### src/rtl/lsu_mem_master.sv
// lsu_mem_master: core-side load/store initiator for a word-addressed,
// byte-masked data memory with combinational read data.
//
// One request is taken at a time. Stores are lane-shifted and masked, and
// loads are extracted and then sign- or zero-extended. Every accepted request
// produces exactly one response pulse.
//
// Optional feature macro: LSU_MISALIGN_SPLIT_EN
//   defined   - misaligned H/W accesses are performed. An access that crosses a
//               word boundary uses a second beat (ACC1).
//   undefined - any misaligned access returns an error response and issues no
//               memory beat. ACC1 and the second-word path are not built.
//
// Ports
//   i_clk, i_reset_n      clock, asynchronous active-low reset
//   i_req_valid/o_req_ready  request handshake (ready only while idle)
//   i_req_we, i_funct3    store flag, RV32I size/sign code
//   i_addr, i_wdata       byte address, right-justified store data
//   o_rsp_valid/o_rsp_err one-cycle response pulse and error flag
//   o_rdata               extended load data (0 for stores and errors)
//   o_mem_addr/wdata/bmask/wren  memory beat, valid only in ACC states
//   i_mem_rdata           combinational read word for o_mem_addr
module lsu_mem_master #(
   parameter int unsigned ADDR_W = 32
) (
   input  logic              i_clk,
   input  logic              i_reset_n,
   input  logic              i_req_valid,
   output logic              o_req_ready,
   input  logic              i_req_we,
   input  logic [2:0]        i_funct3,
   input  logic [ADDR_W-1:0] i_addr,
   input  logic [31:0]       i_wdata,
   output logic              o_rsp_valid,
   output logic              o_rsp_err,
   output logic [31:0]       o_rdata,
   output logic [ADDR_W-1:0] o_mem_addr,
   output logic [31:0]       o_mem_wdata,
   output logic [3:0]        o_mem_bmask,
   output logic              o_mem_wren,
   input  logic [31:0]       i_mem_rdata
);

   typedef enum logic [1:0] {
      ST_IDLE = 2'd0,
      ST_ACC0 = 2'd1,
      ST_RESP = 2'd2
`ifdef LSU_MISALIGN_SPLIT_EN
      , ST_ACC1 = 2'd3
`endif
   } state_t;

   // Byte-lane footprint of an access size, before lane shifting.
   function automatic logic [3:0] size_mask(input logic [1:0] sz);
      case (sz)
         2'b00:   size_mask = 4'b0001;
         2'b01:   size_mask = 4'b0011;
         default: size_mask = 4'b1111;
      endcase
   endfunction

   // Extend the right-justified load value according to funct3.
   function automatic logic [31:0] load_ext(input logic [31:0] v, input logic [2:0] f3);
      case (f3)
         3'b000:  load_ext = {{24{v[7]}}, v[7:0]};
         3'b001:  load_ext = {{16{v[15]}}, v[15:0]};
         3'b100:  load_ext = {24'b0, v[7:0]};
         3'b101:  load_ext = {16'b0, v[15:0]};
         default: load_ext = v;
      endcase
   endfunction

   state_t              state_q, state_d;
   logic                req_we_q;
   logic [2:0]          req_f3_q;
   logic [1:0]          req_off_q;
   logic [4:0]          req_sh;

   logic                ready_d, rsp_valid_d, rsp_err_d, wren_d;
   logic [31:0]         rdata_d, mem_wdata_d;
   logic [ADDR_W-1:0]   mem_addr_d;
   logic [3:0]          bmask_d;

   logic [1:0]          in_off;
   logic                in_is_h, in_is_w, in_illegal, in_err;
   logic [ADDR_W-1:0]   in_word;
   logic [31:0]         lo_data;
   logic [3:0]          lo_mask;
   logic [31:0]         rd_shift, rsp_data;

`ifdef LSU_MISALIGN_SPLIT_EN
   logic [ADDR_W-1:0]   req_word_q;
   logic [31:0]         req_wdata_q;
   logic                req_cross_q;
   logic [31:0]         word0_q;
   logic                in_cross;
   logic [31:0]         hi_data;
   logic [3:0]          hi_mask;
   logic [63:0]         rd_wide;
`else
   logic                in_mis;
`endif

   // Classification of the incoming request.
   assign in_off     = i_addr[1:0];
   assign in_is_h    = (i_funct3[1:0] == 2'b01);
   assign in_is_w    = (i_funct3[1:0] == 2'b10);
   assign in_illegal = (i_funct3 == 3'b011) || (i_funct3[2:1] == 2'b11) || (i_req_we && i_funct3[2]);
`ifdef LSU_MISALIGN_SPLIT_EN
   assign in_cross   = (in_is_h && (in_off == 2'd3)) || (in_is_w && (in_off != 2'd0));
   assign in_err     = in_illegal;
`else
   assign in_mis     = (in_is_h && in_off[0]) || (in_is_w && (in_off != 2'd0));
   assign in_err     = in_illegal || in_mis;
`endif

   // First beat is built straight from the request so it is ready in ACC0.
   assign in_word = {i_addr[ADDR_W-1:2], 2'b00};
   assign lo_data = i_wdata << {in_off, 3'b000};
   assign lo_mask = size_mask(i_funct3[1:0]) << in_off;

   assign req_sh  = {req_off_q, 3'b000};

`ifdef LSU_MISALIGN_SPLIT_EN
   // Second beat carries the bytes shifted past the first word.
   assign hi_data  = 32'(({32'b0, req_wdata_q} << req_sh) >> 32);
   assign hi_mask  = 4'((8'(size_mask(req_f3_q[1:0])) << req_off_q) >> 4);
   assign rd_wide  = (state_q == ST_ACC1) ? {i_mem_rdata, word0_q} : {32'b0, i_mem_rdata};
   assign rd_shift = 32'(rd_wide >> req_sh);
`else
   assign rd_shift = i_mem_rdata >> req_sh;
`endif
   assign rsp_data = req_we_q ? 32'b0 : load_ext(rd_shift, req_f3_q);

   // State, request capture and registered outputs.
   always_ff @(posedge i_clk or negedge i_reset_n) begin
      if (!i_reset_n) begin
         state_q     <= ST_IDLE;
         o_req_ready <= 1'b1;
         o_rsp_valid <= 1'b0;
         o_rsp_err   <= 1'b0;
         o_rdata     <= '0;
         o_mem_addr  <= '0;
         o_mem_wdata <= '0;
         o_mem_bmask <= '0;
         o_mem_wren  <= 1'b0;
         req_we_q    <= 1'b0;
         req_f3_q    <= '0;
         req_off_q   <= '0;
`ifdef LSU_MISALIGN_SPLIT_EN
         req_word_q  <= '0;
         req_wdata_q <= '0;
         req_cross_q <= 1'b0;
         word0_q     <= '0;
`endif
      end else begin
         state_q     <= state_d;
         o_req_ready <= ready_d;
         o_rsp_valid <= rsp_valid_d;
         o_rsp_err   <= rsp_err_d;
         o_rdata     <= rdata_d;
         o_mem_addr  <= mem_addr_d;
         o_mem_wdata <= mem_wdata_d;
         o_mem_bmask <= bmask_d;
         o_mem_wren  <= wren_d;
         if ((state_q == ST_IDLE) && i_req_valid && o_req_ready) begin
            req_we_q    <= i_req_we;
            req_f3_q    <= i_funct3;
            req_off_q   <= in_off;
`ifdef LSU_MISALIGN_SPLIT_EN
            req_word_q  <= in_word;
            req_wdata_q <= i_wdata;
            req_cross_q <= in_cross;
`endif
         end
`ifdef LSU_MISALIGN_SPLIT_EN
         if (state_q == ST_ACC0) begin
            word0_q <= i_mem_rdata;
         end
`endif
      end
   end

   // Next state and next registered outputs.
   always_comb begin
      state_d     = state_q;
      ready_d     = 1'b0;
      rsp_valid_d = 1'b0;
      rsp_err_d   = 1'b0;
      rdata_d     = '0;
      mem_addr_d  = '0;
      mem_wdata_d = '0;
      bmask_d     = '0;
      wren_d      = 1'b0;
      case (state_q)
         ST_IDLE: begin
            ready_d = 1'b1;
            if (i_req_valid && o_req_ready) begin
               ready_d = 1'b0;
               if (in_err) begin
                  state_d     = ST_RESP;
                  rsp_valid_d = 1'b1;
                  rsp_err_d   = 1'b1;
               end else begin
                  state_d    = ST_ACC0;
                  mem_addr_d = in_word;
                  if (i_req_we) begin
                     mem_wdata_d = lo_data;
                     bmask_d     = lo_mask;
                     wren_d      = |lo_mask;
                  end
               end
            end
         end
         ST_ACC0: begin
`ifdef LSU_MISALIGN_SPLIT_EN
            if (req_cross_q) begin
               state_d    = ST_ACC1;
               mem_addr_d = req_word_q + ADDR_W'(4);
               if (req_we_q) begin
                  mem_wdata_d = hi_data;
                  bmask_d     = hi_mask;
                  wren_d      = |hi_mask;
               end
            end else
`endif
            begin
               state_d     = ST_RESP;
               rsp_valid_d = 1'b1;
               rdata_d     = rsp_data;
            end
         end
`ifdef LSU_MISALIGN_SPLIT_EN
         ST_ACC1: begin
            state_d     = ST_RESP;
            rsp_valid_d = 1'b1;
            rdata_d     = rsp_data;
         end
`endif
         ST_RESP: begin
            state_d = ST_IDLE;
            ready_d = 1'b1;
         end
         default: begin
            state_d = ST_IDLE;
            ready_d = 1'b1;
         end
      endcase
   end

endmodule

### config.mk
export PLATFORM = asap7
export DESIGN_NAME = lsu_mem_master
export DESIGN_NICKNAME = d
export VERILOG_FILES = /design/src/rtl/lsu_mem_master.sv
export SDC_FILE = /design/constraint.sdc
export NUM_CORES = 1
export LEC_CHECK = 0
export BUFFER_PORTS_ARGS = -buffer_cell BUFx2_ASAP7_75t_R
export CAP_MARGIN = 20
export CORE_MARGIN = 1.5
export CORE_UTILIZATION = 39
export CORNER = TC
export CTS_BUF_LIST = BUFx8_ASAP7_75t_R
export DETAILED_ROUTE_END_ITERATION = 8
export PLACE_DENSITY = 0.68
export RECOVER_POWER = 100
export SYNTH_ARGS = -nofsm -noshare
export SYNTH_HDL_FRONTEND = slang
export SYNTH_SLANG_ARGS = --single-unit
### constraint.sdc
# times in ps, capacitances in fF
create_clock -name i_clk -period 250 [get_ports i_clk]
set_input_delay 50 -clock i_clk [delete_from_list [all_inputs] [get_ports i_clk]]
set_output_delay 50 -clock i_clk [all_outputs]
set_load 2 [all_outputs]
---- Word level (Yosys, flattened, before mapping) ----
Index checks and enable logic that the tools add are counted.
storage, ports and cells
  register bits after elaboration ......... 112
  latch bits .............................. 0
  word-level logic and storage cells ...... 67
  memory bits (read-only) ................. 0
  input port bits ......................... 103
  output and inout port bits .............. 104
  bits in writable memories ............... 0
  memories kept ........................... 0
cells by class
  shift-type cells ........................ 3
  muxes and demuxes ....................... 28
  eq/ne operators ......................... 9
  order comparisons ....................... 0
  bitwise logic cells ..................... 0
  reductions and logical operators ........ 15
  $add $sub $neg .......................... 0
  multiply operators ...................... 0
  div/mod/pow operators ................... 0
operators by type and width
  operator                                               count
  2-to-1 mux 32 bit                                      9
  one-hot mux 32 bit (4 select lines)                    1
  left shift 32 x 5 -> 32 bit                            1
  >> shifter 32 x 5 -> 32 bit                            1
  2-to-1 mux 4 bit                                       4
  2-to-1 mux 1 bit                                       8
  one-hot mux 4 bit (2 select lines)                     1
  == test 3 bit, second input constant                   2
  logical AND 1 bit                                      6
  == test 2 x 1 -> 1 bit, second input constant          2
  == test 2 bit, second input constant                   2
  zero test 2 bit                                        2
  logical OR 1 bit                                       4
  2-to-1 mux 2 bit                                       2
  one-hot mux 1 bit (2 select lines)                     2
  one-hot mux 2 bit (2 select lines)                     1
  OR reduction 4 bit                                     1
  left shift 4 x 2 -> 4 bit                              1
  == test 3 x 1 -> 1 bit, second input constant          1
  == test 3 x 2 -> 1 bit, second input constant          1
  zero test 3 bit                                        1
  inequality test 2 x 1 -> 1 bit, second input constant  1
  nonzero test 2 bit                                     1

---- Depth between registers and ports, before layout ----
Gate-level depths: netlist of the first run.
  depth after elaboration ................. 8
  depth in mapped cells ................... 7
  mapped depth without buffers ............ 5

---- Worst setup path after synthesis of the first run ----
No wires, ideal clock.
  path kind ............................... register to register
  start ................................... register req_off_q[1]
  end ..................................... register o_rdata[19]
  buffers on the path ..................... 2
  setup time .............................. 8.3 ps
  stages on the path, launching flop included .. 8
  required time ........................... 241.7 ps
  arrival ................................. 247.6 ps
  period minus slack after synthesis ...... 256.0 ps
  slack ................................... -6.0 ps
  path through ............................ DFFASRHQNx1 > BUFx6f > AND2x4 > AO21x2 > AO211x2 > OA211x2 > BUFx6f > OA21x2
between the ends
  word-level cells in the longest chain between the ends .. 4
ends and longest elaborated chain
  element                              line  source
  start, declared                      76    logic [1:0] req_off_q;
  start signal, assigned               169   req_off_q <= in_off;
  >> shifter 32 x 5 -> 32 bit          131   assign rd_shift = i_mem_rdata >> req_sh;
  one-hot mux 32 bit (4 select lines)  64    case (f3)
  2-to-1 mux 32 bit                    133   assign rsp_data = req_we_q ? 32'b0 : load_ext(rd_shift, req_f3_q);
  2-to-1 mux 32 bit                    195   case (state_q)
  named net rdata_d[19]                80    logic [31:0] rdata_d, mem_wdata_d;
  end signal, assigned                 161   o_rdata <= rdata_d;
  end, declared                        36    output logic [31:0] o_rdata,
The timed path passes the listed nets, and every way through them passes these cells.
A chain may end at the register's enable or synchronous reset.

---- Final worst setup path of the first run ----
  start ................................... register req_off_q[1]
  end ..................................... register o_rdata[10]
Same word-level chain as after synthesis.

==> results of run 1 <==
==> metal layers <==
metal | share of wire | up-vias | track usage
M5 | 0.066 | 4 | 0.03606
M7 | 0 | - | 0
M1 | - | 2243 | -
M6 | 0 | 0 | 0
M3 | 0.44 | 421 | 0.1487
M4 | 0.14 | 120 | 0.04654
M2 | 0.35 | 3071 | 0.1669
==> timing repair <==
| item | 4_1_cts | 5_1_grt |
|---|---|---|
| pin swaps | 0 | 0 |
| gates cloned | 1 | 0 |
| setup endpoints to repair | 16 | 16 |
==> logic make-up after synthesis <==
kind of cell | Yosys count
simple gates | 169
compound gates | 121
flops | 110
other cells | 2
buf+inv | 144
==> final cells by class <==
type | instances | area [sq um] | share of cell area
flip-flops and latches | 110 | 41.70 | 0.4081
multi-input cells | 291 | 27.43 | 0.2684
repair buffers | 233 | 17.58 | 0.1721
tie cells | 112 | 4.899 | 0.04795
inverters | 110 | 4.826 | 0.04723
well taps | 102 | 2.974 | 0.02911
clock buffers | 10 | 1.750 | 0.01712
clock inverters | 6 | 1.021 | 0.009989
==> layout by cell type (no fill, tap or decap), drive strengths merged <==
| cell | instances |
|---|---|
| OA211 | 19 |
| NAND2 | 7 |
| CKINVDC | 2 |
| OR3 | 2 |
| AO22 | 15 |
| NOR2 | 1 |
| AO211 | 2 |
| AND2 | 90 |
| AO21 | 64 |
| OA21 | 21 |
| OR2 | 15 |
| TIEHI | 110 |
| OR4 | 1 |
| TIELO | 2 |
| INV | 114 |
| AND3 | 51 |
| BUF | 243 |
| OAI21 | 1 |
| AND4 | 2 |
| DFFASRHQN | 110 |
==> path summary, 6_finish.rpt <==
kind	from	endpoint	cells past startpoint	slack, ps
max in group asynchronous	i_reset_n	o_mem_wdata[25]$_DFF_PN0_	2	116
min reg2reg	req_we_q$_DFFE_PN0P_	req_we_q$_DFFE_PN0P_	1	55
max	req_off_q[1]$_DFFE_PN0P_	o_rdata[10]$_DFF_PN0_	7	-0.9
max reg2reg	req_off_q[1]$_DFFE_PN0P_	o_rdata[10]$_DFF_PN0_	7	-0.9
min in group asynchronous	i_reset_n	o_rdata[20]$_DFF_PN0_	1	14
min	i_addr[11]	o_mem_addr[11]$_DFF_PN0_	2	4
==> power by group through the flow <==
stage	registers, uW	logic [uW]	clock network [uW]
3_3_place_gp	388	475	0
3_5_place_dp	389	477	0
5_1_grt	380	508	366
2_1_floorplan	385	374	0
6_report	378	482	346
4_1_cts	379	484	351
==> through the flow <==
step                TNS (ps)  setup slack, ps    util  cell area, sq um  hold WS [ps]
floorplan             -59.92           -5.992       -             81.44         23.33
global placement      -1.142          -0.2701  0.5178             99.73         56.85
detailed placement    -17.76           -1.688  0.5178             99.73         56.97
CTS                        0           0.1286  0.5328             102.6         2.504
global route          -60.27           -7.408  0.5305             102.2        0.6060
finish                -3.450          -0.9040  0.5305             102.2         3.981
==> synthesized netlist by cell type, types with 2 or more instances <==
library cell	instances	area share
INVx1	108	0.062
OR3x1	2	0.0023
BUFx2	29	0.028
AND2x2	89	0.10
AND3x1	51	0.058
BUFx6f	2	0.0038
BUFx3	2	0.0023
DFFASRHQNx1	110	0.54
INVx2	2	0.0015
OA211x2	18	0.027
AO21x1	63	0.072
OR2x2	15	0.017
AO22x1	15	0.026
AO211x2	2	0.0061
NAND2x1	7	0.0080
OA21x2	21	0.028
==> registers in the layout (all words and copies together) (netlist names), 2 cells and up <==
| name | count |
|---|---|
| o_rdata | 32 |
| state_q | 2 |
| req_off_q | 2 |
| req_f3_q | 3 |
| o_mem_wdata | 32 |
| o_mem_bmask | 4 |
| o_mem_addr | 30 |
==> results.md, run 1 <==
Outcome:
- The run finished, with violations left.
- The checks that failed: negative setup slack.

Worst setup path:
- The kind of start point of the critical path is a flip-flop.
- The setup path with the least slack is of type flip-flop to flip-flop.
- Together, buffers and inverters on the worst path number 2.
- In this design, the critical path's most frequently occurring cell is BUFx3.
- The cell at the slowest stage of the critical path is DFFASRHQNx1.
- The biggest cell delay along the critical path is 62 ps.
- The data required time at the worst endpoint is 301 ps.
- The kind of end point of the critical path is a flip-flop.
- In this run the worst path has a maximum fanout of 8.
- STA puts the critical path data arrival time at 302 ps.
- The largest delay contributor family on the critical path is compound AO/OA/AOI/OAI gates.
- The signal on the critical path passes through BUFx3, AND2x4, AO21x2, BUFx3, OA211x2, AO21x1, AND2x2.

Placement:
- The congestion estimate from routability-driven global placement came to 0.5892.
- In this run, placement finished with an instance count of 957.
- Port buffering added 204 buffers.
- The post-DP HPWL is 1.518 mm.

Finish:
- The area added between synthesis and finish is 33.33%.
- In the final design database the tool counted 970 nets.
- The count of inserted antenna diode cells is 0.
- The final non-filler cell total is 974.
- The share of layout cells above drive strength 1 is 0.4576.
- The layout has 1111 filler cells.

Routing:
- For this run, design rule violations remaining after detail routing come to 0.
- The final layout contains routed wiring with a total length of 1.936 mm.
- The first detailed-routing pass ran for 3 iterations.
- Detailed routing placed a total of 270 um of wire on M4.
- The routed layout has 5859 vias.
- Dividing the detail-routed via count by the number of cells gives 6.015.
- The wire length on M2 is 679 um.
- The detailed router's first-iteration violation count is 145.
- In this run the remaining antenna-violating nets after routing total 0.
- In the detailed route, the total length drawn on M3 is 858 um.
- The detail-routed net length per standard cell is 1.988 um.

Synth:
- For this run, the leading register cell type out of synthesis is DFFASRHQNx1.
- Of the total synthesized cell area, the portion taken by XOR and XNOR cells is 0.
- The per-instance average area after synthesis is 0.1404 sq um.
- For this run, the number of Yosys warnings is 1.
- The number of instances in the synthesized netlist is 546.
- The main combinational cell family by area after synthesis is simple AND/OR/NAND/NOR gates.
- The number of flip-flops and latches in the synthesized netlist is 110.
- The netlist uses 26 different library cells.
- For this run, the register share of the synthesized area comes to 0.5441.
- The mapped netlist covers 76.63 sq um.
- Of all flip-flops after synthesis, the portion carrying an async set or reset was 1.000.
- The area fraction in compound gates after synthesis is 0.1619.
- The adder-cell share of the synthesized area is 0.
- Of the total synthesized cell area, the portion taken by AND, OR, NAND and NOR gates is 0.1944.

Job:
- Across the run, the number of max-cap violations was 0.

Die:
- During I/O placement, the number of pins put on the boundary was 207.
- In this run the horizontal extent of the chip is 17.02 um.
- The cell row count is 51.
- The die covers 289.6 sq um.
- The initial standard-cell utilization of the core is 0.3979.
- The overall die height is 17.02 um.
- The core region is 192.6 sq um.

Clocking:
- The number of clock sinks seen by CTS is 110.
- The clock reaches the later pin of the worst-skew pair after 56 ps.
- Post-CTS repair changed the size of 0 cells.
- Buffers added to address setup during post-CTS repair amount to 0.
- The maximum clock path buffer count is 2.
- The hold buffer count at CTS is 0.
- The clock input transition at the sequential cells of the worst setup and hold paths is 22 ps.
- CTS built an H-tree with a depth of 3.
- Buffers inserted during clock tree synthesis total 9.
- The TritonCTS clock tree is done.
- The cell at the root of the clock tree is BUFx8.

Timing:
- Derived from the worst setup path, the maximum achievable clock frequency is 3986 MHz.
- The final hold violation count is 0.
- The total of endpoints with negative setup slack in the final report is 7.
- In the finished design, the share of the clock period the worst path needs comes to 1.004.
- Setup repair after global routing could not meet its margin everywhere.
- The worst-margin pin slew is 158.4 ps.
- The final worst clock skew is 3.837 ps.
- Measured against its own limit, the worst slew margin works out to 0.5050.
- The post-layout minimum cycle time is 250.9 ps.
- The final number of max-transition violations is 0.
- Once routing completed, OpenROAD measured the worst setup slack at -0.9040 ps.

Min path:
- In this run the worst hold path is classified as primary input to flip-flop.

Pwr:
- The post-route total power is 1206 uW.
- The portion of total power attributed to sequential cells is 0.314.
- Internal power comes to 746.0 uW.
- The analysis attributes to cell leakage a power of 0.07527 uW.
- The switching part of the total power is 0.3816.
- Of the total power, combinational logic draws 0.399.
- Of the total power, the clock network draws 0.287.
- The worst-case IR drop observed on VDD is 0.005619 V.
- Power spread over the standard cell area amounts to 11810 nW/um^2.
- In this run the power spent charging and discharging nets is 460.3 uW.

Global route:
- The global router's overall resource usage is 0.08028.
- The wire length of the first global-routing pass is 2.898 mm.
- The via count of the first global-routing pass came to 5568.
- Global routing finished with a remaining overflow of 0.
- The largest net degree at the start of global routing is 43.
(Power assumes the default switching activity.)
==> inputs of run 2 (changes only) <==
--- a/config.mk
+++ b/config.mk
@@ -5,14 +5,13 @@
 export SDC_FILE = /design/constraint.sdc
 export NUM_CORES = 1
 export LEC_CHECK = 0
-export BUFFER_PORTS_ARGS = -buffer_cell BUFx2_ASAP7_75t_R
 export CAP_MARGIN = 20
 export CORE_MARGIN = 1.5
 export CORE_UTILIZATION = 39
 export CORNER = TC
 export CTS_BUF_LIST = BUFx8_ASAP7_75t_R
 export DETAILED_ROUTE_END_ITERATION = 8
-export PLACE_DENSITY = 0.68
+export DONT_BUFFER_PORTS = 1
 export RECOVER_POWER = 100
 export SYNTH_ARGS = -nofsm -noshare
 export SYNTH_HDL_FRONTEND = slang
==> run 2 against run 1 <==
  * The run ends with max-capacitance violations, max-slew violations, negative setup slack unresolved
  * Non-clock buffer count is 173 lower
  * Global-route usage fell by 0.50 points
  * Sequential power barely moved
  * Critical path type unchanged
  * Fmax fell by 1.5%
  * Critical endpoint is now o_rdata[31]$_DFF_PN0_
  * Largest power group unchanged
==> results.md, run 2 (same netlist as run 1, synthesis figures left out) <==
Pwr:
- In this run the static leakage power is 0.05720 uW.
- Of the total power, the clock network draws 0.290.
- The portion of total power attributed to sequential cells is 0.329.
- The worst-case IR drop observed on VDD is 0.003999 V.
- The share of total power dissipated in combinational logic is 0.381.
- The internal power component is 709.0 uW.
- Of the total power, the share spent switching nets is 0.3832.
- The power dissipated by switching net loads is 440.4 uW.
- Dividing total power by cell area gives a power density of 12880 nW/um^2.

Finish:
- Counting the fill cells in the layout gives 994.
- The library cells used most frequently in the layout, excluding fill and tap cells, are DFFASRHQNx1 (110), TIEHIx1 (110), INVx1 (109), AND2x2 (89), AO21x1 (63).
- The net count of the finished layout is 797.
- The multi-input combinational cell area is 27.43 sq um.
- The count of inserted antenna diode cells is 0.
- The area added between synthesis and finish is 16.42%.
- The combined flip-flop and latch cell area is 41.70 sq um.
- In the final layout, the registers with the most flip-flops are o_mem_wdata x32, o_rdata x32, o_mem_addr x30.
- The finished layout holds 801 standard cells, fillers aside.
- The share of layout cells above drive strength 1 is 0.3233.

Worst setup path:
- The kind of end point of the critical path is a flip-flop.
- The critical path goes through BUFx3, AND2x4, AO21x2, OA21x2, OA211x2, OA21x2.
- For flop-to-flop paths, the worst setup slack is -5 ps.
- The critical path data arrival time is 307 ps.
- The data required time at the worst endpoint is 302 ps.
- The top fanout value on the critical path is 8.
- The launching point of the worst reg2reg path is req_off_q[1]$_DFFE_PN0P_.
- The most frequent cell on the critical path is OA21x2.
- The worst setup path is launched from a flip-flop.
- In this run the worst setup path begins at req_off_q[1]$_DFFE_PN0P_.
- The critical path is of the flip-flop to flip-flop type.
- The biggest cell delay along the critical path is 67 ps.
- The slowest stage of the critical path is the DFFASRHQNx1 cell.

Die:
- The cell row count is 51.
- The area of the die is 289.6 sq um.
- In this run the count of I/O pins placed on the die edge is 207.
- The core outline area is 192.6 sq um.
- The die width is 17.02 um.
- The initial standard-cell utilization of the core is 0.3979.
- The overall die height is 17.02 um.

Placement:
- The post-DP HPWL is 1.394 mm.
- The final estimated routing congestion in global placement is 0.5906.
- The number of port buffers is 0.
- The number of placed instances, taps included, is 741.
- The post-placement setup slack is -11.99 ps.

Global route:
- The via count of the first global-routing pass came to 4821.
- The wire length of the first global-routing pass is 2.664 mm.
- In the global route stage, overall resource usage came out at 0.07526.
- The residual overflow from global routing is 0.
- The largest net degree at the start of global routing is 111.

Routing:
- The wire length on M2 is 576 um.
- The final route contains 5215 vias.
- The count of antenna-violating nets left after detailed routing is 0.
- The remaining routing DRC violations is 0.
- The via count normalized by instance count is 6.511.
- After detailed routing, the average wire length per cell comes to 2.286 um.
- The routed length on M4 is 290 um.
- The routed design uses 823 um of M3 wire.
- The detailed router's first-iteration violation count is 118.
- The final layout contains routed wiring with a total length of 1.831 mm.
- Before antenna repair, the detailed router went through 4 iterations.

Outcome:
- The run finished, with violations left.
- The checks that failed: max-capacitance violations, max-slew violations, negative setup slack.

Clocking:
- The clock latency of the later-clocked register in the worst-skew pair is 56 ps.
- The depth of the CTS H-tree is 3.
- The root buffer cell chosen for the clock tree is BUFx8.
- The clock input transition at the sequential cells of the worst setup and hold paths is 22 ps.
- The TritonCTS clock tree is done.
- Counting along the longest clock path gives a buffer depth of 2.
- CTS saw 110 sinks.
- TritonCTS created 9 clock buffers.
- The post-CTS setup-driven buffer insertion count is 0.

Min path:
- The type of the tightest min-delay check is primary input to flip-flop.
- The worst hold path begins at i_addr[7].

Timing:
- The final worst clock skew is 4.067 ps.
- In the final timing run, aggregate negative setup slack is -55.47 ps.
- The final number of max-transition violations is 111.
- The final hold violation count was 0.
- Timing would allow up to 3924 MHz.
- Setup violations remaining at the end of the flow were counted as 16.
- Setup repair after global routing could not meet its margin everywhere.
- The worst-margin pin slew is 370.0 ps.
- Headroom to the max-slew limit came out at -0.1563.
- The post-layout minimum cycle time is 254.8 ps.
- The final critical-path setup slack is -4.812 ps.
- In the finished design, the share of the clock period the worst path needs comes to 1.019.

Job:
- The number of maximum-capacitance violations is 1.
[run 2: cell count changes in the layout (fill, tap and decap cells not counted), sizes merged]
cell and delta:
CKINVDC -1, BUF -174, INV +2
[run 2: layer usage]
| metal | vias up | part of all wire | global-route usage |
|---|---|---|---|
| M1 | 1897 | - | - |
| M2 | 2753 | 0.31 | 0.1422 |
| M3 | 418 | 0.45 | 0.1413 |
| M4 | 145 | 0.16 | 0.05214 |
| M5 | 2 | 0.076 | 0.03832 |
| M6 | 0 | 0 | 0 |
| M7 | - | 0 | 0 |
[run 2: final timing paths]
check                                     endpoint  cells past startpoint
max                          o_rdata[31]$_DFF_PN0_                      6
min in group asynchronous    o_rdata[10]$_DFF_PN0_                      2
max reg2reg                  o_rdata[31]$_DFF_PN0_                      6
min                        o_mem_addr[7]$_DFF_PN0_                      2
max in group asynchronous    o_req_ready$_DFF_PN1_                      2
min reg2reg                   req_we_q$_DFFE_PN0P_                      1
[run 2: power by group through the flow]
stage / Combinational [uW] / Clock (uW) / Sequential (uW)
final: 438 / 333 / 378
after global placement: 403 / 0 / 387
after global routing: 461 / 354 / 380
after detailed placement: 408 / 0 / 388
after CTS: 437 / 341 / 378
after floorplan: 374 / 0 / 385
[run 2: final cells by class]
type	instances	area share
Clock inverter	7	0.009806
Sequential cell	110	0.4674
Timing Repair Buffer	60	0.05524
Multi-Input combinational cell	291	0.3074
Inverter	110	0.05426
Clock buffer	9	0.01765
Tap cell	102	0.03334
Tie cell	112	0.05491
[run 2: critical path: cells and delay by family, from the launching register on]
family / cells / cell delay (ps)
AOI/OAI and AO/OA: 4 / 133
DFF: 1 / 67
buffers and inverters: 1 / 29
and+or+nand+nor: 1 / 18
[run 2: repair_timing]
item,4_1_cts,5_1_grt
pin swaps,0,1
setup endpoints to repair,16,20
endpoints found under the hold margin,151,1
gates cloned,1,0
hold buffers,42,1
[run 2: stage by stage]
step / util / hold slack, ps / instance area [sq um] / total power (uW)
3_3_place_gp: 0.4336 / 34.27 / 83.50 / 790.5
6_report: 0.4632 / 4.482 / 89.22 / 1149
4_1_cts: 0.4633 / 2.088 / 89.23 / 1156
5_1_grt: 0.4632 / 0.08048 / 89.22 / 1195
3_5_place_dp: 0.4336 / 33.78 / 83.50 / 795.9
2_1_floorplan: - / 23.33 / 81.44 / 759.0
==> inputs of run 3 (changes only) <==
--- a/config.mk
+++ b/config.mk
@@ -13,6 +13,7 @@
 export DETAILED_ROUTE_END_ITERATION = 8
 export DONT_BUFFER_PORTS = 1
 export RECOVER_POWER = 100
+export SKIP_LAST_GASP = 1
 export SYNTH_ARGS = -nofsm -noshare
 export SYNTH_HDL_FRONTEND = slang
 export SYNTH_SLANG_ARGS = --single-unit
==> run 3 against run 2 <==
  * Die area unchanged
  * Total power about the same
  * Largest cell class unchanged
  * The run still ends with max-capacitance violations, max-slew violations, negative setup slack unresolved
  * Count of clock-buffer cells in the layout unchanged
  * Sequential share of layout area about the same
==> results.md, run 3 (same netlist as run 1, synthesis figures left out) <==
Timing:
- Between clock sinks in the finished design, the worst skew comes to 3.743 ps.
- Setup repair after global routing could not meet its margin everywhere.
- The upper clock frequency limit is 3918 MHz.
- Final hold analysis gives a worst-case slack of 4.458 ps.
- The final hold violation count is 0.
- The worst-margin pin slew is 370.0 ps.
- Dividing the final minimum period by the clock period gives 1.021.
- The total of endpoints with negative setup slack in the final report is 16.
- The final number of max-transition violations is 111.
- In the final timing run, aggregate negative setup slack is -62.23 ps.
- In the post-route analysis, the smallest setup slack over all paths is -5.241 ps.
- The worst-case headroom to the max-slew limit is -0.1562.
- Subtracting the final worst setup slack from the clock period gives 255.2 ps.

Clocking:
- The maximum clock path buffer count is 2.
- The later pin in the worst-skew pair is clocked with a latency of 57 ps.
- In this run the clock root is driven by a BUFx8.
- The depth of the CTS H-tree is 3.
- The TritonCTS clock tree is done.
- CTS saw 110 sinks.
- Clock-pin slew was measured on the worst setup and hold paths at 22 ps.
- The number of clock buffers inserted by TritonCTS is 9.

Worst setup path:
- The setup slack of the most critical reg-to-reg path is -5 ps.
- By instance count, the cell type seen most on the critical path is OA21x2.
- The worst setup path is of the flip-flop to flip-flop kind.
- On the worst path, the slowest cell contributes a delay of 67 ps.
- The cell at the slowest stage of the critical path is DFFASRHQNx1.
- The data required time at the worst endpoint is 302 ps.
- The count of cells along the worst register-to-register path is 6.
- The critical path data arrival time is 307 ps.
- The startpoint of the most critical setup path is req_off_q[1]$_DFFE_PN0P_.
- The endpoint identified for the worst register-to-register timing path is o_rdata[31]$_DFF_PN0_.
- The signal on the critical path passes through BUFx3, AND2x4, AO21x2, OA21x2, OA211x2, OA21x2.
- The worst setup path is captured at a flip-flop.
- The worst setup path is launched from a flip-flop.
- The launching point of the worst reg2reg path is req_off_q[1]$_DFFE_PN0P_.
- The top fanout value on the critical path is 8.

Finish:
- The finished layout holds 801 standard cells, fillers aside.
- The number of antenna diodes in the final layout is 0.
- The largest registers in the layout are o_mem_wdata x32, o_rdata x32, o_mem_addr x30.
- In the final design database the tool counted 797 nets.
- The share of layout cells above drive strength 1 is 0.3233.
- The area added between synthesis and finish is 16.38%.
- With fillers left out, the area of the finished cells amounts to 89.19 sq um.
- In the layout the commonest cells are DFFASRHQNx1 (110), TIEHIx1 (110), INVx1 (109), AND2x2 (89), AO21x1 (63).

Die:
- The overall die height is 17.02 um.
- The top-level I/O count is 207.
- The total area inside the core boundary comes to 192.6 sq um.
- The die covers 289.6 sq um.
- After floorplanning, the core was divided into 51 placement rows.
- In this run the horizontal extent of the chip is 17.02 um.
- For this configuration, the core starts out at a cell density of 0.3979.

Pwr:
- The total leakage power is 0.05713 uW.
- VDD sags by at most 0.003998 V.
- In this run the power density over the cells is 12880 nW/um^2.

Placement:
- At the placement stage, the worst setup path has a slack of -11.99 ps.
- Summing all placed instances gives a cell area of 83.50 sq um.
- Routability-driven placement finished with a final weighted congestion of 0.5906.
- The wire-length estimate of the detail-placed layout is 1.394 mm.
- Including well taps, the total number of placed cells is 741.
- Input and output buffers added on the ports amount to 0.

Routing:
- The detailed router finished its first iteration with 118 violations.
- The total vias in the final route is 5208.
- The remaining routing DRC violations is 0.
- Wires add up to 1.832 mm.
- The detail-routed net length per standard cell is 2.287 um.
- The first-pass iteration count of the detailed router is 4.
- The count of antenna-violating nets left after detailed routing is 0.
- In the routed layout, each cell is associated on average with a via count of 6.502.

Global route:
- The first global-routing pass estimated 2.664 mm of wire.
- The largest net degree at the start of global routing is 111.
- The via count of the first global-routing pass is 4821.
- The residual overflow from global routing is 0.
- The global router's overall resource usage is 0.07526.

Min path:
- The worst hold path passes through 2 cells.
- The path class of the tightest hold or removal check is primary input to flip-flop.
- The source of the worst hold timing path is i_addr[7].
- The endpoint with the worst hold slack is o_mem_addr[7]$_DFF_PN0_.

Job:
- The number of maximum-capacitance violations is 1.

Outcome:
- The final reports fail on max-capacitance violations, max-slew violations, negative setup slack.
- The run finished, with violations left.
run 3: cell types whose count changed in the layout (fill, tap and decap cells not counted):
cell    delta
BUFx4f     +1
BUFx6f     -1
run 3: critical path, delay by kind of cell, from the launching register on:
family	cells	cell delay, ps
simple gates	1	19
buf+inv	1	29
flops	1	67
compound gates	4	134
run 3: worst max path at each step:
stage | end | depth (start not counted)
floorplan | o_rdata[19]$_DFF_PN0_ | 7
global placement | o_rdata[26]$_DFF_PN0_ | 6
detailed placement | o_rdata[29]$_DFF_PN0_ | 6
CTS | o_rdata[23]$_DFF_PN0_ | 6
global route | o_rdata[31]$_DFF_PN0_ | 6
finish | o_rdata[31]$_DFF_PN0_ | 6
run 3: area by class of cell:
cell class / instances / area [sq um]
fill: 996 / 103.4
clock buffer: 9 / 1.575
sequential: 110 / 41.70
inverter: 110 / 4.841
tap: 102 / 2.974
multi-input combinational: 291 / 27.43
tie: 112 / 4.899
timing repair buffer: 60 / 4.899
clock inverter: 7 / 0.8748
run 3: routing by layer:
metal	track usage	wire (um)	up-vias
M2	0.1422	580	2753
M5	0.03832	140	2
M6	0	0	0
M3	0.1413	823	411
M4	0.05214	287	145
M1	-	-	1897
M7	0	0	-
run 3: stage by stage:
step	power, uW	util
after floorplan	759.0	-
after global placement	790.5	0.4336
after detailed placement	795.9	0.4336
after CTS	1156	0.4633
after global routing	1194	0.4631
final	1149	0.4631
run 3: what timing repair did:
item | 4_1_cts | 5_1_grt
pin swaps | 0 | 1
endpoints found under the hold margin | 151 | 1
hold buffers | 42 | 1
setup endpoints to repair | 16 | 20
setup buffers | 0 | 0
gates cloned | 1 | 0
run 3: power breakdown:
part	leakage [uW]	switching, uW	internal [uW]
registers	0.0159	19.5	359
clock network	0.00302	193	140
logic	0.0382	228	209
